--- config.mk ---
export PLATFORM = asap7
export DESIGN_NAME = mem_stage
export DESIGN_NICKNAME = d
export VERILOG_FILES = /design/src/rtl/mem_stage.sv
export SDC_FILE = /design/constraint.sdc
export NUM_CORES = 1
export LEC_CHECK = 0
export BUFFER_PORTS_ARGS = -buffer_cell BUFx2_ASAP7_75t_R
export CORE_MARGIN = 1.5
export CORE_UTILIZATION = 54
export CORNER = BC
export CTS_CLUSTER_DIAMETER = 40
export DETAILED_ROUTE_END_ITERATION = 10
export HOLD_SLACK_MARGIN = 6.0
export PLACE_DENSITY_LB_ADDON = 0.2
export SLEW_MARGIN = 5
export SYNTH_ARGS = -nofsm -noshare
export SYNTH_HDL_FRONTEND = slang
export SYNTH_SLANG_ARGS = --single-unit
--- constraint.sdc ---
# times in ps, capacitances in fF
create_clock -name clk -period 280 [get_ports clk]
set_clock_uncertainty 15 [all_clocks]
set_input_delay 14 -clock clk [delete_from_list [all_inputs] [get_ports clk]]
set_output_delay 14 -clock clk [all_outputs]
set_load 1 [all_outputs]
--- src/rtl/mem_stage.sv ---
// Memory-access pipeline stage: turns EXE load/store/pass-through ops into a
// req/ack data-memory transaction and a registered valid/ready result for WB.
module mem_stage #(
    parameter int DATA_W = 32,
    parameter int ADDR_W = 8,
    parameter int WB_W   = 11
) (
    input  logic                  clk,
    input  logic                  rst,
    input  logic                  in_valid,
    output logic                  in_ready,
    input  logic                  in_read,
    input  logic                  in_write,
    input  logic [1:0]            in_len,
    input  logic                  in_un,
    input  logic [WB_W-1:0]       in_wb,
    input  logic [31:0]           in_addr,
    input  logic [DATA_W-1:0]     in_data,
    output logic                  mem_req,
    output logic                  mem_we,
    output logic [ADDR_W-1:0]     mem_addr,
    output logic [DATA_W/8-1:0]   mem_be,
    output logic [DATA_W-1:0]     mem_wdata,
    input  logic                  mem_ack,
    input  logic [DATA_W-1:0]     mem_rdata,
    output logic                  out_valid,
    input  logic                  out_ready,
    output logic [WB_W-1:0]       out_wb,
    output logic [DATA_W-1:0]     out_result,
    output logic                  out_fault
);

    localparam int NB  = DATA_W / 8;
    localparam int OFF = $clog2(NB);

    typedef enum logic {IDLE, ACCESS} state_t;

    state_t              state_q, state_d;
    logic                we_q, we_d;
    logic [ADDR_W-1:0]   addr_q, addr_d;
    logic [NB-1:0]       be_q, be_d;
    logic [DATA_W-1:0]   wdata_q, wdata_d;
    logic [DATA_W-1:0]   data_q, data_d;
    logic [OFF-1:0]      lane_q, lane_d;
    logic [1:0]          len_q, len_d;
    logic                un_q, un_d;
    logic [WB_W-1:0]     wb_q, wb_d;
    logic                out_valid_q, out_valid_d;
    logic [WB_W-1:0]     out_wb_q, out_wb_d;
    logic [DATA_W-1:0]   out_result_q, out_result_d;
    logic                out_fault_q, out_fault_d;

    logic                accept;
    logic                isMem;
    logic [2:0]          sizeMask;
    logic                misaligned;
    logic                badLen;
    logic                fault;
    logic [7:0]          beBase;
    logic [NB-1:0]       reqBe;
    logic [DATA_W-1:0]   shifted;
    logic [6:0]          nbits;
    logic [DATA_W-1:0]   extMask;
    logic [DATA_W-1:0]   topBit;
    logic                signBit;
    logic [DATA_W-1:0]   loadData;
    logic                unused_addr;

    assign unused_addr = ^in_addr;

    assign in_ready   = (state_q == IDLE) && (!out_valid_q || out_ready);
    assign accept     = in_valid && in_ready;
    assign isMem      = in_read || in_write;
    assign sizeMask   = 3'((4'd1 << in_len) - 4'd1);
    assign misaligned = |(in_addr[2:0] & sizeMask);
    assign badLen     = (in_len == 2'b11) && (DATA_W != 64);
    assign fault      = (in_read && in_write) || badLen || (isMem && misaligned);

    always_comb begin
        beBase = 8'h01;
        case (in_len)
            2'd0:    beBase = 8'h01;
            2'd1:    beBase = 8'h03;
            2'd2:    beBase = 8'h0F;
            default: beBase = 8'hFF;
        endcase
    end

    assign reqBe = NB'(beBase) << in_addr[OFF-1:0];

    // Load extraction: shift the addressed lane down, then mask to the access
    // size and fill the upper bits with the sign bit unless zero-extending.
    assign shifted  = mem_rdata >> {lane_q, 3'b000};
    assign nbits    = 7'd8 << len_q;
    assign extMask  = (DATA_W'(1) << nbits) - DATA_W'(1);
    assign topBit   = extMask & ~(extMask >> 1);
    assign signBit  = |(shifted & topBit);
    assign loadData = (shifted & extMask) | ((!un_q && signBit) ? ~extMask : '0);

    always_comb begin
        state_d      = state_q;
        we_d         = we_q;
        addr_d       = addr_q;
        be_d         = be_q;
        wdata_d      = wdata_q;
        data_d       = data_q;
        lane_d       = lane_q;
        len_d        = len_q;
        un_d         = un_q;
        wb_d         = wb_q;
        out_valid_d  = out_valid_q && !out_ready;
        out_wb_d     = out_wb_q;
        out_result_d = out_result_q;
        out_fault_d  = out_fault_q;

        if (accept) begin
            if (fault || !isMem) begin
                out_valid_d  = 1'b1;
                out_wb_d     = in_wb;
                out_result_d = in_data;
                out_fault_d  = fault;
            end else begin
                state_d = ACCESS;
                we_d    = in_write;
                addr_d  = in_addr[OFF+ADDR_W-1:OFF];
                be_d    = in_write ? reqBe : '0;
                wdata_d = in_data << {in_addr[OFF-1:0], 3'b000};
                data_d  = in_data;
                lane_d  = in_addr[OFF-1:0];
                len_d   = in_len;
                un_d    = in_un;
                wb_d    = in_wb;
            end
        end else if (state_q == ACCESS && mem_ack) begin
            state_d      = IDLE;
            out_valid_d  = 1'b1;
            out_wb_d     = wb_q;
            out_result_d = we_q ? data_q : loadData;
            out_fault_d  = 1'b0;
        end
    end

    always_ff @(posedge clk) begin
        if (rst) begin
            state_q      <= IDLE;
            we_q         <= 1'b0;
            addr_q       <= '0;
            be_q         <= '0;
            wdata_q      <= '0;
            data_q       <= '0;
            lane_q       <= '0;
            len_q        <= '0;
            un_q         <= 1'b0;
            wb_q         <= '0;
            out_valid_q  <= 1'b0;
            out_wb_q     <= '0;
            out_result_q <= '0;
            out_fault_q  <= 1'b0;
        end else begin
            state_q      <= state_d;
            we_q         <= we_d;
            addr_q       <= addr_d;
            be_q         <= be_d;
            wdata_q      <= wdata_d;
            data_q       <= data_d;
            lane_q       <= lane_d;
            len_q        <= len_d;
            un_q         <= un_d;
            wb_q         <= wb_d;
            out_valid_q  <= out_valid_d;
            out_wb_q     <= out_wb_d;
            out_result_q <= out_result_d;
            out_fault_q  <= out_fault_d;
        end
    end

    assign mem_req    = (state_q == ACCESS);
    assign mem_we     = mem_req && we_q;
    assign mem_addr   = addr_q;
    assign mem_be     = be_q;
    assign mem_wdata  = wdata_q;
    assign out_valid  = out_valid_q;
    assign out_wb     = out_wb_q;
    assign out_result = out_result_q;
    assign out_fault  = out_fault_q;

endmodule

==> results of run 1 <==
==> repair_timing <==
action                     4_1_cts  5_1_grt
resized for setup                0        1
hold buffers                   231      120
hold endpoints to repair       139       91
setup endpoints to repair        0        8
==> report_power, final <==
group | total (W) | switching (W) | internal (W)
Sequential | 0.000873 | 0.0000365 | 0.000836
Combinational | 0.000625 | 0.000291 | 0.000334
Clock | 0.000813 | 0.000340 | 0.000473
==> final cells by class <==
| class | count | area [µm²] |
|---|---|---|
| Sequential cell | 139 | 40.5 |
| Clock inverter | 10 | 1.12 |
| Multi-Input combinational cell | 547 | 58.8 |
| Inverter | 118 | 5.18 |
| Tap cell | 104 | 3.03 |
| Fill cell | 931 | 45.8 |
| Clock buffer | 22 | 4.51 |
| Timing Repair Buffer | 556 | 41.2 |
==> cell usage after synthesis, types with 2 or more instances <==
cell type,number
AND2x2,49
NAND2x1,95
AND3x1,15
OAI21x1,9
OA211x2,109
AND2x4,3
OR2x2,16
INVx1,118
OR3x1,41
NOR2x1,15
NAND2x2,2
AO221x1,25
AOI221x1,22
OA21x2,42
AO21x1,47
BUFx3,11
AOI21x1,26
DFFHQNx1,139
AOI211x1,9
BUFx2,58
BUFx6f,5
AO22x1,16
==> critical path: stages (launching register included) <==
cell and delay [ps]:
DFFHQNx1 48, OA21x2 23, AND2x4 25, NAND2x2 26, NAND2x1 48, OA211x2 51
OA21x2 17, BUFx2 14
==> stage by stage <==
stage / power (W) / utilization [%] / worst slack, ps / hold WS [ps] / instance area, µm²
after global routing: 0.00236 / 77.1 / 0.305 / 6.08 / 154
final: 0.00231 / 77.1 / 5.13 / 7.49 / 154
after CTS: 0.00225 / 72.7 / 19.9 / -30.6 / 146
after floorplan: 0.00126 / - / 68.1 / 6.61 / 110
after global placement: 0.00137 / 61.5 / 9.91 / 22.6 / 123
after detailed placement: 0.00137 / 61.5 / 9.83 / 22.6 / 123
==> cell families after synthesis <==
family,after synthesis
xor+xnor,1
simple gates,237
buf+inv,193
compound gates,309
flops,139
==> layout by cell type (no fill, tap or decap), types with 2 or more instances in the layout <==
cell type,n
BUFx2,537
DFFHQNx1,139
INVx1,117
OA211x2,109
NAND2x1,95
AND2x2,49
AO21x1,47
OA21x2,42
OR3x1,41
AOI21x1,26
AO221x1,25
AOI221x1,22
OR2x2,16
AO22x1,16
BUFx10,16
NOR2x1,15
AND3x1,15
BUFx3,12
OAI21x1,9
AOI211x1,9
BUFx6f,7
INVx5,5
INVx3,4
AND2x4,2
NAND2x2,2
BUFx4f,2
BUFx12,2
==> worst min path at each step <==
stage	start	end	slack (ps)	depth (start not counted)
after floorplan	in_data[23]	out_result[23]	7	2
after global placement	in_wb[5]	wb_q[5]	23	2
after detailed placement	in_wb[10]	wb_q[10]	23	2
after CTS	in_addr[2]	mem_addr[0]	-31	3
after global routing	mem_rdata[24]	out_result[24]	6	6
final	mem_rdata[2]	out_result[2]	7	7
==> routing by layer <==
layer	vias to the layer above	global-route usage [%]	wire, µm
M1	4054	-	-
M2	5650	27.4	1110
M3	868	25.3	1690
M4	146	3.77	414
M5	2	4.52	150
M6	0	0	3
M7	-	0	0
==> sequential cells by signal, summed over array words and instances (netlist names) <==
| name | flops |
|---|---|
| we_q | 1 |
| len_q | 2 |
| un_q | 1 |
| out_fault | 1 |
| lane_q | 2 |
| mem_wdata | 32 |
| out_wb | 11 |
| mem_req | 1 |
| out_valid | 1 |
| out_result | 32 |
| mem_be | 4 |
| data_q | 32 |
| mem_addr | 8 |
| wb_q | 11 |
==> flow_metrics.env, run 1 <==
export IMPL_relSlewSlack_pct=53.0
export IMPL_final_cells=1496
export IMPL_synth_compound_area_share_pct=34.0
export IMPL_grt_overflow=0
export IMPL_cts_path_max_buffers=2
export IMPL_tightest_slew_ps=150
export IMPL_grt_pass1_wl_mm=4.81
export IMPL_numCtsBuffers=17
export IMPL_crit_start="mem_req"
export IMPL_endpoint="out_result[12]"
export IMPL_dpl_hpwl_mm=2.05
export IMPL_cp_end_kind="flip-flop"
export IMPL_grt_util_all_layers_pct=12.5
export IMPL_synth_area_um2=110
export IMPL_reg2reg_depth=7
export IMPL_avgSynthCellArea_um2=0.126
export IMPL_drc=0
export IMPL_clk_pin_slew_ps=12
export IMPL_yosysTopAreaCell="DFFHQNx1"
export IMPL_max_freq_mhz=3640
export IMPL_syn_to_final_growth_pct=39.7
export IMPL_synth_comb_area_leader="compound AO/OA/AOI/OAI gates"
export IMPL_ys_top_cells_by_area="DFFHQNx1, OA211x2, NAND2x1"
export IMPL_drive_above_1_share_pct=58.3
export IMPL_core_um2=200
export IMPL_worstPathMaxFanout=22
export IMPL_worstReg2RegStart="mem_req"
export IMPL_post_cts_setup_buffers=0
export IMPL_r2r_end="out_result[12]"
export IMPL_n_antenna_cell=0
export IMPL_pin_count=209
export IMPL_ant_nets=0
export IMPL_rrSetupSlack_ps=5
export IMPL_crit_required_ps=321
export IMPL_hold_class="in2reg"
export IMPL_period_needed_ps=275
export IMPL_routedWlPerCell_um=2.25
export IMPL_synth_xor_area_share_pct=0.158
export IMPL_ys_async_sr_fraction_pct=0
export IMPL_synth_flop_cell="DFFHQNx1"
export IMPL_p_leak_nw=96.0
export IMPL_grt_start_max_net_pins=76
export IMPL_num_rows=52
export IMPL_portBuffers=186
export IMPL_setup_viol=0
export IMPL_totalWireLength_mm=3.37
export IMPL_nets=1496
export IMPL_rsz0062_at_grt="false"
export IMPL_status="finished, final reports clean"
export IMPL_place_gp_congestion=0.591
export IMPL_cts_max_level=4
export IMPL_dr_first_iter_drc_count=234
export IMPL_route_vias_total=10700
export IMPL_ys_seq_area_share_pct=36.7
export IMPL_syn_inst=879
export IMPL_synth_top_cell_area_share_pct=36.7
export IMPL_routed_via_density=7.17
export IMPL_dieHeight_um=17.3
export IMPL_cts_tree="built"
export IMPL_start_util_pct=55.2
export IMPL_synth_fa_ha_area_share_pct=0
export IMPL_die_area_um2=299
export IMPL_syn_num_nets=996
export IMPL_start_kind="flip-flop"
export IMPL_worstSetupPathType="reg2reg"
export IMPL_ys_seq_elements=139
export IMPL_period_share_pct=98.2
export IMPL_drv_slew=0
export IMPL_drtPass1Iterations=4
export IMPL_cts_root_buffer="BUFx4"
export IMPL_synthDistinctLibCells=29
export IMPL_die_x_um=17.3
export IMPL_power_density_nw_per_um2=15000
export IMPL_clock_latency_ps=63
export IMPL_yosys_area_share_simple_pct=19.0
export IMPL_critPathArrivalTime_ps=316
export IMPL_maxCapViolCount=0
export IMPL_setup_tns_ps=0
export IMPL_placed_cells_incl_taps=1113
export IMPL_yosysWarnings=1
export IMPL_cts_num_sinks=139
export IMPL_irDropWorstVdd_mv=5.42
export IMPL_hold_viol=0
export IMPL_grt_pass1_vias=9188
No activity file was read; power rests on OpenSTA's default activity.
==> run 2: changes to the inputs <==
- CELL_PAD_IN_SITES_DETAIL_PLACEMENT: unset -> 1
- CELL_PAD_IN_SITES_GLOBAL_PLACEMENT: unset -> 1
- CORE_UTILIZATION: 54 -> 42
==> run 2 against run 1 <==
- via count up 0.99%
- global-route usage down 0.73 points
- count of clock-buffer cells in the layout up 4
- register-to-register slack better by 9 ps
- worst setup slack better by 8.6 ps
- utilization down 17 points
- maximum frequency up 3.2%
- wire length up 18%
- largest power group is now the clock network
- non-clock buffer count down 23
- sequential power about the same
==> flow_metrics.env, run 2 (synthesized netlist as in run 1, its figures left out) <==
export IMPL_wl_m2_mm=1.47
export IMPL_final_common_cell="BUFx2"
export IMPL_hold_class="in2reg"
export IMPL_setup_tns_ps=0
export IMPL_n_antenna_cell=0
export IMPL_wl_m4_um=416
export IMPL_irDropWorstVdd_mv=6.51
export IMPL_syn_to_final_growth_pct=39.7
export IMPL_worstReg2RegStart="mem_req"
export IMPL_highest_layer="M6"
export IMPL_worstSetupPathType="reg2reg"
export IMPL_pin_count=209
export IMPL_routed_via_density=7.28
export IMPL_dpl_cell_area_um2=124
export IMPL_seq_power_share_pct=35.1
export IMPL_setup_viol=0
export IMPL_worstPathMaxFanout=32
export IMPL_rsz0062_at_grt="false"
export IMPL_final_cell_mix="BUFx2, DFFHQNx1, INVx1, OA211x2, NAND2x1"
export IMPL_crit_required_ps=319
export IMPL_netSwitchingPower_w=0.000680
export IMPL_die_area_um2=369
export IMPL_core_um2=258
export IMPL_multi_input_area_um2=58.8
export IMPL_grt_pass1_wl_mm=5.47
export IMPL_hold_viol=0
export IMPL_post_cts_setup_buffers=0
export IMPL_grt_pass1_vias=9524
export IMPL_route_vias_total=10800
export IMPL_die_x_um=19.2
export IMPL_drive_above_1_share_pct=57.6
export IMPL_p_clk_share_pct=39.9
export IMPL_dr_first_iter_drc_count=330
export IMPL_swShare_pct=27.4
export IMPL_portBuffers=186
export IMPL_crit_start="mem_req"
export IMPL_dpl_hpwl_mm=2.32
export IMPL_power_density_nw_per_um2=16100
export IMPL_num_rows=59
export IMPL_status="finished, final reports clean"
export IMPL_cp_end_kind="flip-flop"
export IMPL_dieHeight_um=19.2
export IMPL_clk_pin_slew_ps=14
export IMPL_cts_num_sinks=139
export IMPL_cts_max_level=4
export IMPL_cts_root_buffer="BUFx4"
export IMPL_maxCapViolCount=0
export IMPL_numCtsBuffers=17
export IMPL_fillCellCount=2080
export IMPL_drtPass1Iterations=4
export IMPL_period_share_pct=95.1
export IMPL_fin_area_um2=154
export IMPL_setup_ws_ps=13.7
export IMPL_ctsResizeCount=0
export IMPL_grt_start_max_net_pins=77
export IMPL_p_leak_nw=95.9
export IMPL_start_kind="flip-flop"
export IMPL_place_gp_congestion=0.571
export IMPL_worstHoldStart="mem_rdata[24]"
export IMPL_drv_slew=0
export IMPL_grt_overflow=0
export IMPL_nets=1473
export IMPL_regArea_um2=40.5
export IMPL_route_m3_wl_mm=1.95
export IMPL_combPwrFrac_pct=25.0
export IMPL_totalWireLength_mm=3.97
export IMPL_internal_power_w=0.00181
export IMPL_ant_nets=0
export IMPL_drc=0
export IMPL_critPathArrivalTime_ps=306
export IMPL_grt_util_all_layers_pct=11.8
export IMPL_clock_latency_ps=62
export IMPL_place_ws_ps=37.8
export IMPL_max_freq_mhz=3760
export IMPL_cts_tree="built"
export IMPL_start_util_pct=42.8
export IMPL_period_needed_ps=266
export IMPL_cts_path_max_buffers=2
export IMPL_routedWlPerCell_um=2.67
export IMPL_tightest_slew_ps=179
export IMPL_relSlewSlack_pct=44.1
==> run 2: repair_timing <==
item                                    4_1_cts  5_1_grt
endpoints found under the hold margin       139       74
endpoints found under the setup margin        0        0
hold buffers                                237       84
==> run 2: worst max-delay path: stages, from the launching register on <==
cell,delay [ps]
DFFHQNx1,47
OA21x2,23
AND2x4,22
NAND2x2,24
AND2x4,29
BUFx6f,29
AOI21x1,11
BUFx2,17
AOI221x1,10
BUFx2,17
==> run 2: final timing paths <==
kind               endpoint  slack, ps  depth (start not counted)
max          out_result[16]         14                          9
min          out_result[24]          6                          6
max reg2reg  out_result[16]         14                          9
min reg2reg   mem_wdata[27]         26                          1
==> run 2: cell type report <==
type,instances,share of cell area [%]
multi-input cells,547,38.1
flip-flops and latches,139,26.3
repair buffers,533,25.6
clock buffers,26,3.99
inverters,118,3.35
well taps,118,2.23
clock inverters,6,0.510
==> run 2: metrics by stage <==
| stage | hold WS [ps] | total power [W] | cells | util, % |
|---|---|---|---|---|
| 2_1_floorplan | 6.61 | 0.00126 | 879 | - |
| 3_3_place_gp | 22.6 | 0.00138 | 1134 | 48.1 |
| 3_5_place_dp | 22.7 | 0.00138 | 1134 | 48.1 |
| 4_1_cts | -30.3 | 0.00245 | 1403 | 57.5 |
| 5_1_grt | 5.87 | 0.00254 | 1487 | 59.8 |
| 6_report | 5.81 | 0.00249 | 1487 | 59.8 |
==> run 2: power groups by stage <==
stage / logic, W / registers (W) / clock network [W]
6_report: 0.000621 / 0.000874 / 0.000992
5_1_grt: 0.000646 / 0.000875 / 0.00102
4_1_cts: 0.000580 / 0.000873 / 0.000992
3_5_place_dp: 0.000489 / 0.000895 / 0
3_3_place_gp: 0.000487 / 0.000895 / 0
2_1_floorplan: 0.000370 / 0.000889 / 0
==> run 2: per-layer routing <==
metal	up-vias	GRT usage (%)
M1	4009	-
M2	5931	27.5
M3	761	23.3
M4	123	3.72
M5	2	3.00
M6	0	0
M7	-	0
==> run 3: changes to the inputs <==
- BUFFER_PORTS_ARGS: -buffer_cell BUFx2_ASAP7_75t_R -> unset
- CORE_UTILIZATION: 42 -> 49
- DONT_BUFFER_PORTS: unset -> 1
==> run 3 against run 2 <==
- the run now ends with hold timing, setup timing unresolved
- sequential share of layout area rose by 1.3 points
- highest routed layer is now M5
- sequential power barely moved
- critical path depth fell by 5
- utilization rose by 6.4 points
- die area fell by 12%
- hold slack got worse by 22 ps
- first-iteration DRC count rose by 3.0%
- largest cell class unchanged
==> flow_metrics.env, run 3 (synthesized netlist as in run 1, its figures left out) <==
export IMPL_status="finished with violations"
export IMPL_violations="hold timing, setup timing"
export IMPL_worstSetupPathType="in2reg"
export IMPL_period_needed_ps=287
export IMPL_dieHeight_um=18.0
export IMPL_setup_viol=35
export IMPL_p_leak_nw=91.9
export IMPL_n_antenna_cell=0
export IMPL_pin_count=209
export IMPL_clk_pin_slew_ps=12
export IMPL_ctsResizeCount=0
export IMPL_regArea_um2=40.5
export IMPL_hold_class="in2reg"
export IMPL_grt_overflow=0
export IMPL_holdWs_ps=-16.2
export IMPL_cp_end_kind="flip-flop"
export IMPL_grt_start_max_net_pins=63
export IMPL_power_density_nw_per_um2=16200
export IMPL_crit_required_ps=319
export IMPL_drv_slew=0
export IMPL_critPathArrivalTime_ps=326
export IMPL_cts_max_level=4
export IMPL_dpl_hpwl_mm=2.24
export IMPL_maxCapViolCount=0
export IMPL_grt_util_all_layers_pct=12.1
export IMPL_place_gp_congestion=0.557
export IMPL_final_util_pct=66.2
export IMPL_drtPass1Iterations=4
export IMPL_start_kind="input pin"
export IMPL_portBuffers=0
export IMPL_busiest_layer="M3"
export IMPL_route_m3_wl_mm=2.21
export IMPL_hold_viol=13
export IMPL_wl_m4_um=464
export IMPL_numCtsBuffers=17
export IMPL_routedWlPerCell_um=2.97
export IMPL_wl_m2_mm=1.32
export IMPL_multi_input_area_um2=58.8
export IMPL_drc=0
export IMPL_max_freq_mhz=3480
export IMPL_setup_ws_ps=-7.18
export IMPL_nets=1389
export IMPL_globalRoutem2Util_pct=25.4
export IMPL_cts_tree="built"
export IMPL_worstPathMaxFanout=62
export IMPL_final_cell_mix="BUFx2, DFFHQNx1, INVx1, OA211x2, NAND2x1"
export IMPL_final_common_cell="BUFx2"
export IMPL_grt_pass1_wl_mm=4.92
export IMPL_syn_to_final_growth_pct=33.1
export IMPL_num_rows=55
export IMPL_irDropWorstVdd_mv=5.41
export IMPL_die_area_um2=325
export IMPL_die_x_um=18.0
export IMPL_fillCellCount=1820
export IMPL_routed_via_density=7.64
export IMPL_cts_root_buffer="BUFx4"
export IMPL_cts_path_max_buffers=2
export IMPL_start_util_pct=49.7
export IMPL_ant_nets=0
export IMPL_dr_first_iter_drc_count=340
export IMPL_clock_latency_ps=62
export IMPL_post_cts_setup_buffers=0
export IMPL_final_cells=1395
export IMPL_totalWireLength_mm=4.15
export IMPL_relSlewSlack_pct=25.0
export IMPL_route_vias_total=10700
export IMPL_tightest_slew_ps=240
export IMPL_hold_buffers=195
export IMPL_cts_num_sinks=139
export IMPL_drive_above_1_share_pct=54.9
export IMPL_placed_cells_incl_taps=934
export IMPL_core_um2=222
export IMPL_gr_usage_m4_pct=4.45
export IMPL_period_share_pct=103
export IMPL_groute_layer_m3_usage_pct=25.5
export IMPL_grt_pass1_vias=8683
==> run 3: changes by cell type in the layout (fill, tap and decap cells not counted), sizes merged <==
| cell | change |
|---|---|
| BUF | -82 |
| INV | -1 |
| CKINVDC | -1 |
==> run 3: final timing paths <==
path / startpoint / endpoint / slack, ps / cells after the start
worst max-delay path: rst / data_q[31] / -7 / 4
worst min-delay path: in_addr[6] / mem_addr[4] / -16 / 4
worst max register to register: mem_req / out_result[18] / 5 / 8
worst min register to register: out_result[26] / out_result[26] / 28 / 1
==> run 3: routing by layer <==
layer / share of wire [%] / vias up
M1: - / 3840
M3: 53 / 837
M5: 3.7 / 0
M4: 11 / 131
M6: 0 / 0
M7: 0 / -
M2: 32 / 5845
==> run 3: cell type report <==
type / count / share of cell area, %
Tap cell: 110 / 2.18
Timing Repair Buffer: 449 / 22.6
Multi-Input combinational cell: 547 / 39.9
Sequential cell: 139 / 27.6
Inverter: 118 / 3.52
Clock inverter: 4 / 0.248
Clock buffer: 28 / 3.91
==> run 3: where the power goes <==
part | total, W | internal, W | switching [W] | leakage (nW)
sequential | 0.000875 | 0.000836 | 0.0000392 | 22.7
combinational | 0.000593 | 0.000300 | 0.000293 | 63.5
clock | 0.000915 | 0.000579 | 0.000337 | 5.75
==> run 3: worst max-delay path: stages <==
cell and delay [ps]:
BUFx2 81, INVx2 83, OA211x2 80, BUFx2 16
==> run 3: per-stage QoR <==
step | total power (W) | setup WS, ps | hold slack [ps] | setup TNS [ps] | instance area, µm²
floorplan | 0.00126 | 68.1 | 6.61 | 0 | 110
global placement | 0.00128 | 35.2 | 7.38 | 0 | 110
detailed placement | 0.00128 | 31.5 | 3.67 | 0 | 110
CTS | 0.00226 | 17.1 | -52.1 | 0 | 130
global route | 0.00242 | -1.16 | -20.1 | -2.03 | 147
finish | 0.00238 | -7.18 | -16.2 | -121 | 147
